<file path="src/rtl/core_pkg.sv">
// Shared core definitions: run-sequencer state encoding and program geometry.
// Also used by the branch-target lookup and the instruction ROM, so the
// program length and address width are defined in exactly one place.
package core_pkg;

  // Run sequencer states
  typedef enum logic [1:0] {
    IDLE   = 2'd0,
    RUN    = 2'd1,
    HALTED = 2'd2
  } seq_state_t;

  // Fetch address width
  localparam int PC_W = 8;

  // Program end address; reaching it is a clean halt
  localparam int PROG_LEN = 64;

endpackage

</file>
<file path="src/rtl/sat_counter.sv">
// Saturating up-counter with synchronous clear. Holds at all-ones instead of
// wrapping, so a runaway program cannot make the retired count look small.
module sat_counter #(
  parameter int W = 16
) (
  input  logic         clk,
  input  logic         reset,
  input  logic         clr,
  input  logic         inc,
  output logic [W-1:0] q
);

  logic [W-1:0] r_q;
  logic         w_at_max;

  assign w_at_max = &r_q;

  // Count on inc until all-ones; clr wins over inc, reset wins over both
  always_ff @(posedge clk) begin
    if (reset) begin
      r_q <= '0;
    end else if (clr) begin
      r_q <= '0;
    end else if (inc && !w_at_max) begin
      r_q <= r_q + W'(1);
    end
  end

  assign q = r_q;

endmodule

</file>
<file path="src/rtl/pc_sequencer.sv">
// Program counter and start/done run sequencer for the single-issue core.
//
//   state  | meaning
//   -------+------------------------------------------------------------
//   IDLE   | after reset; waiting for start, all other inputs ignored
//   RUN    | fetching; one instruction retires per non-stalled cycle
//   HALTED | run finished (halt, end address, or out-of-range branch);
//          | outputs frozen until the next start
//
// The clean-halt and out-of-range decisions compare against PROG_LEN as a
// D-bit unsigned value. A branch exactly to PROG_LEN is treated like running
// off the end of the program (clean halt), only beyond it is a fault.
module pc_sequencer #(
  parameter int D        = core_pkg::PC_W,
  parameter int PROG_LEN = core_pkg::PROG_LEN,
  parameter int CNT_W    = 16
) (
  input  logic             clk,
  input  logic             reset,
  input  logic             start,
  input  logic             stall,
  input  logic             branch,
  input  logic [D-1:0]     target,
  input  logic             halt_req,
  output logic [D-1:0]     prog_ctr,
  output logic             running,
  output logic             done,
  output logic             fault,
  output logic [CNT_W-1:0] retired_cnt
);

  import core_pkg::*;

  // prog_ctr+1 must never wrap before hitting the end address
  if (PROG_LEN >= (2 ** D)) begin : g_prog_len_check
    $error("pc_sequencer: PROG_LEN must be below 2**D");
  end

  localparam logic [D-1:0] LP_END = D'(PROG_LEN);

  seq_state_t r_state;
  seq_state_t w_state_nxt;

  logic [D-1:0] r_pc;
  logic [D-1:0] w_pc_nxt;
  logic [D-1:0] w_pc_inc;
  logic         r_fault;
  logic         w_fault_nxt;
  logic         r_running;
  logic         r_done;
  logic         w_launch;
  logic         w_retire;

  assign w_pc_inc = r_pc + D'(1);

  // State register plus registered datapath and status flags
  always_ff @(posedge clk) begin
    if (reset) begin
      r_state   <= IDLE;
      r_pc      <= '0;
      r_fault   <= 1'b0;
      r_running <= 1'b0;
      r_done    <= 1'b0;
    end else begin
      r_state   <= w_state_nxt;
      r_pc      <= w_pc_nxt;
      r_fault   <= w_fault_nxt;
      r_running <= (w_state_nxt == RUN);
      r_done    <= (w_state_nxt == HALTED);
    end
  end

  // Next-state: start launches a run, halt / end address / branch at-or-past end stops it
  always_comb begin
    w_state_nxt = r_state;
    case (r_state)
      IDLE, HALTED: begin
        if (start) begin
          w_state_nxt = RUN;
        end
      end
      RUN: begin
        if (!stall) begin
          if (halt_req) begin
            w_state_nxt = HALTED;
          end else if (branch) begin
            if (target >= LP_END) begin
              w_state_nxt = HALTED;
            end
          end else if (w_pc_inc == LP_END) begin
            w_state_nxt = HALTED;
          end
        end
      end
      default: w_state_nxt = IDLE;
    endcase
  end

  // Outputs of the FSM: next prog_ctr, fault flag and retire-counter controls
  always_comb begin
    w_pc_nxt    = r_pc;
    w_fault_nxt = r_fault;
    w_launch    = 1'b0;
    w_retire    = 1'b0;
    case (r_state)
      IDLE, HALTED: begin
        if (start) begin
          w_launch    = 1'b1;
          w_pc_nxt    = '0;
          w_fault_nxt = 1'b0;
        end
      end
      RUN: begin
        if (!stall) begin
          w_retire = 1'b1;
          if (halt_req) begin
            w_pc_nxt = r_pc;
          end else if (branch) begin
            w_pc_nxt    = target;
            w_fault_nxt = (target > LP_END);
          end else begin
            w_pc_nxt = w_pc_inc;
          end
        end
      end
      default: begin
        w_pc_nxt    = '0;
        w_fault_nxt = 1'b0;
      end
    endcase
  end

  sat_counter #(
    .W(CNT_W)
  ) u_retired (
    .clk  (clk),
    .reset(reset),
    .clr  (w_launch),
    .inc  (w_retire),
    .q    (retired_cnt)
  );

  assign prog_ctr = r_pc;
  assign running  = r_running;
  assign done     = r_done;
  assign fault    = r_fault;

endmodule
</file>
<file path="config.mk">
export PLATFORM = asap7
export DESIGN_NAME = pc_sequencer
export DESIGN_NICKNAME = d
export VERILOG_FILES = /design/src/rtl/core_pkg.sv /design/src/rtl/sat_counter.sv /design/src/rtl/pc_sequencer.sv
export SDC_FILE = /design/constraint.sdc
export NUM_CORES = 1
export LEC_CHECK = 0
export ABC_AREA = 1
export BUFFER_PORTS_ARGS = -buffer_cell BUFx2_ASAP7_75t_R
export CAP_MARGIN = 20
export CORE_ASPECT_RATIO = 1.25
export CORE_MARGIN = 3
export CORE_UTILIZATION = 35
export CORNER = BC
export CTS_CLUSTER_SIZE = 28
export DETAILED_ROUTE_END_ITERATION = 10
export GPL_TIMING_DRIVEN = 1
export SYNTH_ARGS = -nofsm -noshare
export SYNTH_HDL_FRONTEND = slang
export SYNTH_SLANG_ARGS = --single-unit
</file>
<file path="constraint.sdc">
# times in ps, capacitances in fF
create_clock -name clk -period 390 [get_ports clk]
set_input_delay 39 -clock clk [delete_from_list [all_inputs] [get_ports clk]]
set_output_delay 39 -clock clk [all_outputs]
set_load 2 [all_outputs]
</file>
==> summary.md, run 1 <==
| Metric | Value |
|---|---|
| Hold Slack | 16.2 ps |
| Seq/Total Area, Yosys | 29.7% |
| Flop pwr share | 57.4% |
| Mapped cell area | 26.5 um2 |
| Post-CTS setup buffers | 0 |
| Vias | 1,793 |
| Switching Share | 29.2% |
| Setup TNS Final | 0 ps |
| Fin nets | 274 |
| Logic pwr share | 18.3% |
| Crit path arrival time | 249 ps |
| Area contributors post-synth | DFFHQNx1, AOI21x1, NAND2x1 |
| Status | complete, no violations |
| Max-cap violations | 0 |
| CP Class | register to register |
| Gpl congestion | 0.552 |
| Startpoint Class | register |
| Setup ws final | 173 ps |
| Maximum buffer depth of the clock tree | 2 |
| CP endpoint kind | register |
| Hold Violations, Final | 0 |
| Hold_buf cts | 0 |
| Drt total wl | 554 um |
| Ys async rst share | 0% |
| Detailed Routing Iterations Pass 1 | 2 |
| Dpl hpwl | 481 um |
| RSZ-0062 raised after global routing | no |
| Pwr dens | 6040 nW/um2 |
| Wirelength per Cell | 1.68 um |
| Boundary Pins | 41 |
| Commonest cells after routing, fill and taps aside | BUFx2, INVx1, DFFHQNx1, NOR2x1, NAND2x1 |
| Clock-pin slew on the worst setup and hold paths | 34 ps |
| Setup WS pre-CTS | 173 ps |
| CP Data Required Time | 422 ps |
| Synth Flop Type | DFFHQNx1 |
| Mapped Nets | 234 |
| Clock Sinks | 27 |
| Commonest non-fill, non-tap cell in the layout | BUFx2 |
| Fraction of layout instances using a drive strength above 1 | 31.3% |
| Fill cells | 414 |
| Grt ovf | 0 |
| Largest net degree at the start of global routing | 15 |
| Pint | 134 uW |
| Largest area contributor in the netlist | DFFHQNx1 |
| CP max FO | 9 |
| Hold crit path type | input pin to register |
| Synth-to-layout area growth | 18.2% |
| Clock power frac | 24.3% |
| Vias/cell | 5.45 |
| Drt initial violations | 20 |
| Yosys warns | 1 |
| Mean Syn Cell Area | 0.120 um2 |
| DRC errors left | 0 |
| Leak pwr | 0.0178 uW |
| Die area | 217 um2 |
| Slew headroom | 75.5% |
| Slew Viols, Final | 0 |
| TritonCTS Buffers | 3 |
| Power, Total | 189 uW |
| Peak supply drop | 1.78 mV |
| All-Layer GR Usage | 3.10% |
| H-tree Lvls | 1 |
| Share of Yosys cell area claimed by the top area cell type | 29.7% |
| Std-Cell Rows | 35 |
| Post_cts resized | 0 |
| CTS tree | built |
| CTS root buffer | BUFx2 |
| #FFs+latches synth | 27 |
| Cells after Synth | 220 |
| Clock Skew | 3.32 ps |
| Core Area | 73.0 um2 |
| N_diodes | 0 |
| Die Height | 15.7 um |
| Count of cell types in the netlist | 28 |
| Switching pwr | 55.2 uW |
| Tcrit/Tclk final | 55.6% |
| Final setup violation count | 0 |
| Clock Latency Late Sink | 38 ps |
| Fmax | 4610 MHz |
| Die X | 13.8 um |
| IO buf count | 40 |
| Minimum clock period | 217 ps |
| Slew @ Worst Pin | 78.5 ps |
| Initial core utilization | 36.3% |
| Vias in the first global route | 1,725 |
| First-pass GRT wire length | 874 um |
| Routed Antenna Nets | 0 |
[power by group through the flow]
| stage | Combinational (uW) | Sequential, uW | Clock (uW) |
|---|---|---|---|
| CTS | 35.2 | 109 | 47.5 |
| detailed placement | 35.2 | 113 | 0 |
| finish | 34.7 | 109 | 45.9 |
| global placement | 35.1 | 113 | 0 |
| global route | 36.7 | 109 | 50.6 |
| floorplan | 27.9 | 112 | 0 |
[metrics by stage]
step / instances / instance area, um2 / util (%)
floorplan: 220 / 26.5 / -
global placement: 325 / 31.0 / 42.5
detailed placement: 325 / 31.0 / 42.5
CTS: 329 / 31.3 / 42.9
global route: 329 / 31.3 / 42.9
finish: 329 / 31.3 / 42.9
[sequential cells by signal, summed over array words and instances, names as in the netlist]
| register | cells |
|---|---|
| fault | 1 |
| prog_ctr | 8 |
| r_state | 2 |
| u_retired.q | 16 |
[worst max-delay path: stages, from the launching register on]
cell	delay [ps]
DFFHQNx1	59
NOR2x2	17
NAND3x1	23
NOR3x2	18
NAND3x2	22
OAI21x1	31
XOR2x1	28
NOR2x2	8
[final timing paths]
check,to,start,cells past startpoint,slack [ps]
min,prog_ctr[5],reset,2,16
max,u_retired.q[0],u_retired.q[3],7,173
min reg2reg,u_retired.q[11],u_retired.q[11],1,42
max reg2reg,u_retired.q[0],u_retired.q[3],7,173
[cells by family after synthesis]
family,share of synthesized area [%]
DFF,29.7
buffers and inverters,9.03
AOI/OAI and AO/OA,25.3
xor gates and xnor gates,4.90
and+or+nand+nor,31.1
[cell usage after synthesis (2+ instances only)]
library cell  instances
AND2x2                8
AND3x1                5
AO21x1               16
AOI211x1              2
AOI21x1              19
BUFx2                 4
DFFHQNx1             27
INVx1                36
INVx2                 4
NAND2x1              23
NAND3x1               3
NAND3x2               2
NOR2x1               23
NOR2x2                4
NOR3x1                3
OA21x2                7
OAI21x1              16
OR4x1                 2
XOR2x2                7
[routing by layer]
metal | share of wire, % | vias to the layer above | GRT usage (%) | wire (um)
M2 | 36 | 937 | 5.78 | 198
M7 | 0 | - | 0 | 0
M6 | 0 | 0 | 0 | 0
M3 | 47 | 69 | 6.11 | 259
M4 | 15 | 14 | 2.72 | 84
M5 | 2.2 | 0 | 0.518 | 12
M1 | - | 773 | - | -
[final cells by class]
type,count,area (um2),share of cell area (%)
flip-flops and latches,27,7.87,25.2
repair buffers,40,2.92,9.32
clock buffers,4,0.292,0.932
multi-input cells,147,16.2,51.8
inverters,41,1.95,6.24
well taps,70,2.04,6.52
No activity file was read; power rests on OpenSTA's default activity.
==> run 2: changes to the inputs <==
==> constraint.sdc (replaced) <==
# times in ps, capacitances in fF
create_clock -name clk -period 190 [get_ports clk]
set_input_delay 19 -clock clk [delete_from_list [all_inputs] [get_ports clk]]
set_output_delay 19 -clock clk [all_outputs]
set_load 2 [all_outputs]
==> summary.md, run 2 (same netlist as run 1, synthesis figures left out) <==
| Metric | Value |
|---|---|
| Slew headroom | 85.2% (+9.7 points) |
| Detailed Routing Iterations Pass 1 | 2 (unchanged) |
| Drt initial violations | 14 (-30%) |
| H-tree Lvls | 1 (unchanged) |
| IO buf count | 40 (unchanged) |
| Reg2Reg Depth | 9 (+2) |
| Hold Slack | 5.02 ps (-11.2 ps) |
| Clock Skew | 3.25 ps (-0.0700 ps) |
| Fin nets | 318 (+16%) |
| Delay-heaviest family, CP | simple AND/OR/NAND/NOR gates |
| CP Data Required Time | 221 ps (-201 ps) |
| First-pass GRT wire length | 912 um (+4.3%) |
| Clock Latency Late Sink | 38 ps (about the same) |
| Min-Delay Path Depth | 4 (+2) |
| Setup ws final | 2.02 ps (-171 ps) |
| Slew @ Worst Pin | 47.5 ps (-31.1 ps) |
| Crit path arrival time | 219 ps (-30 ps) |
| Hold crit path type | input pin to register |
| CP Class | register to register |
| CP Depth | 9 (+2) |
| Final core utilization | 49.3% (+6.4 points) |
| Fmax | 5320 MHz (+15%) |
| Largest register FFs | 16 (unchanged) |
| TritonCTS Buffers | 3 (unchanged) |
| RSZ-0062 raised after global routing | yes |
| Gpl congestion | 0.536 (-2.8%) |
| Crit path buf inv count | 2 (+2) |
| Hold Violations, Final | 0 (unchanged) |
| Fraction of layout instances using a drive strength above 1 | 44.2% (+13 points) |
| All-Layer GR Usage | 3.25% (+0.14 points) |
| Clock-pin slew on the worst setup and hold paths | 34 ps (about the same) |
| CTS tree | built |
| Peak supply drop | 2.65 mV (+49%) |
| Std-Cell Rows | 35 (unchanged) |
| Startpoint Class | register |
| Clock Sinks | 27 (unchanged) |
| Die X | 13.8 um (unchanged) |
| Vias | 1,950 (+8.8%) |
| Max-cap violations | 0 (unchanged) |
| DRC errors left | 0 (unchanged) |
| Synth-to-layout area growth | 35.8% |
| CP endpoint kind | register |
| Power, Total | 399 uW (+110%) |
| Vias in the first global route | 1,900 (+10%) |
| CP max FO | 5 (-4) |
| Crit path cell chain | NOR2x2 -> BUFx6f -> NAND3x2 -> NOR3x2 -> NAND3x2 -> OAI21x1 -> BUFx3 -> NOR2x1 -> AOI211x1 |
| CTS root buffer | BUFx2 |
| Drt total wl | 574 um (+3.6%) |
| Dpl hpwl | 502 um (+4.4%) |
| Final setup violation count | 0 (unchanged) |
| Commonest cells after routing, fill and taps aside | BUFx2, INVx1, BUFx3, DFFHQNx1, NAND2x1 |
| Grt ovf | 0 (unchanged) |
| Max incr delay on CP | 51 ps (-7 ps) |
| Setup WS pre-CTS | -2.04 ps (-175 ps) |
| Die Height | 15.7 um (unchanged) |
| Slew Viols, Final | 0 (unchanged) |
| Die area | 217 um2 (unchanged) |
| Tcrit/Tclk final | 98.9% (+43 points) |
| Pwr dens | 11,100 nW/um2 (+84%) |
| CP max-delay cell | DFFHQNx2 |
| Commonest non-fill, non-tap cell in the layout | BUFx2 |
| Minimum clock period | 188 ps (-28.7 ps) |
| Vias/cell | 5.23 (-4.1%) |
| Boundary Pins | 41 (unchanged) |
| Wirelength per Cell | 1.54 um (-8.6%) |
| Largest net degree at the start of global routing | 15 (unchanged) |
| Core Area | 73.0 um2 (unchanged) |
| Initial core utilization | 36.3% (unchanged) |
| Leak pwr | 0.0245 uW (+38%) |
| N_diodes | 0 (unchanged) |
| Maximum buffer depth of the clock tree | 2 (unchanged) |
| Routed Antenna Nets | 0 (unchanged) |
| Most used cell, CP | NAND3x2 |
| Status | complete, no violations |
## run 2: worst register-to-register path, stage by stage, from the launching register on
cell,delay [ps]
DFFHQNx2,51
NOR2x2,14
BUFx6f,15
NAND3x2,9
NOR3x2,15
NAND3x2,11
OAI21x1,24
BUFx3,24
NOR2x1,9
AOI211x1,10
## run 2: area by class of cell
type                       count  area (um2)
multi-input combinational    147        16.7
clock buffer                   4       0.292
tap                           70        2.04
inverter                      41        1.95
timing repair buffer          84        7.09
sequential                    27        7.93
fill                         421        37.0
## run 2: path summary, 6_finish.rpt
check | startpoint | endpoint | slack, ps
max | u_retired.q[6] | u_retired.q[1] | 2
min | target[5] | prog_ctr[5] | 5
max reg2reg | u_retired.q[6] | u_retired.q[1] | 2
min reg2reg | u_retired.q[5] | u_retired.q[5] | 49
## run 2: per-stage QoR
stage,std cells,area (um2),TNS (ps)
6_report,373,36.0,0
3_3_place_gp,354,34.0,-0.355
5_1_grt,373,36.0,-45.9
4_1_cts,362,34.7,0
3_5_place_dp,354,34.0,-2.04
2_1_floorplan,220,26.7,-47.8
## run 2: repair_timing
item                                    4_1_cts  5_1_grt
hold endpoints to repair                      8        0
resized for setup                             1        3
setup buffers                                 2       11
endpoints found under the setup margin        2       13
pin swaps                                     4       14
cloned                                        0        0
hold buffers                                  2        0
## run 2: report_power, final
group / internal [uW] / leakage, uW / total, uW / switching, uW
sequential: 219 / 0.00463 / 222 / 3.50
clock: 28.4 / 0.000174 / 94.2 / 65.8
combinational: 36.6 / 0.0197 / 82.8 / 46.2
## run 2: layer usage
metal  wire (um)  GRT usage, %
M2           196          5.79
M3           275          6.62
M4            91          2.74
M5            11         0.647
M6             0             0
M7             0             0
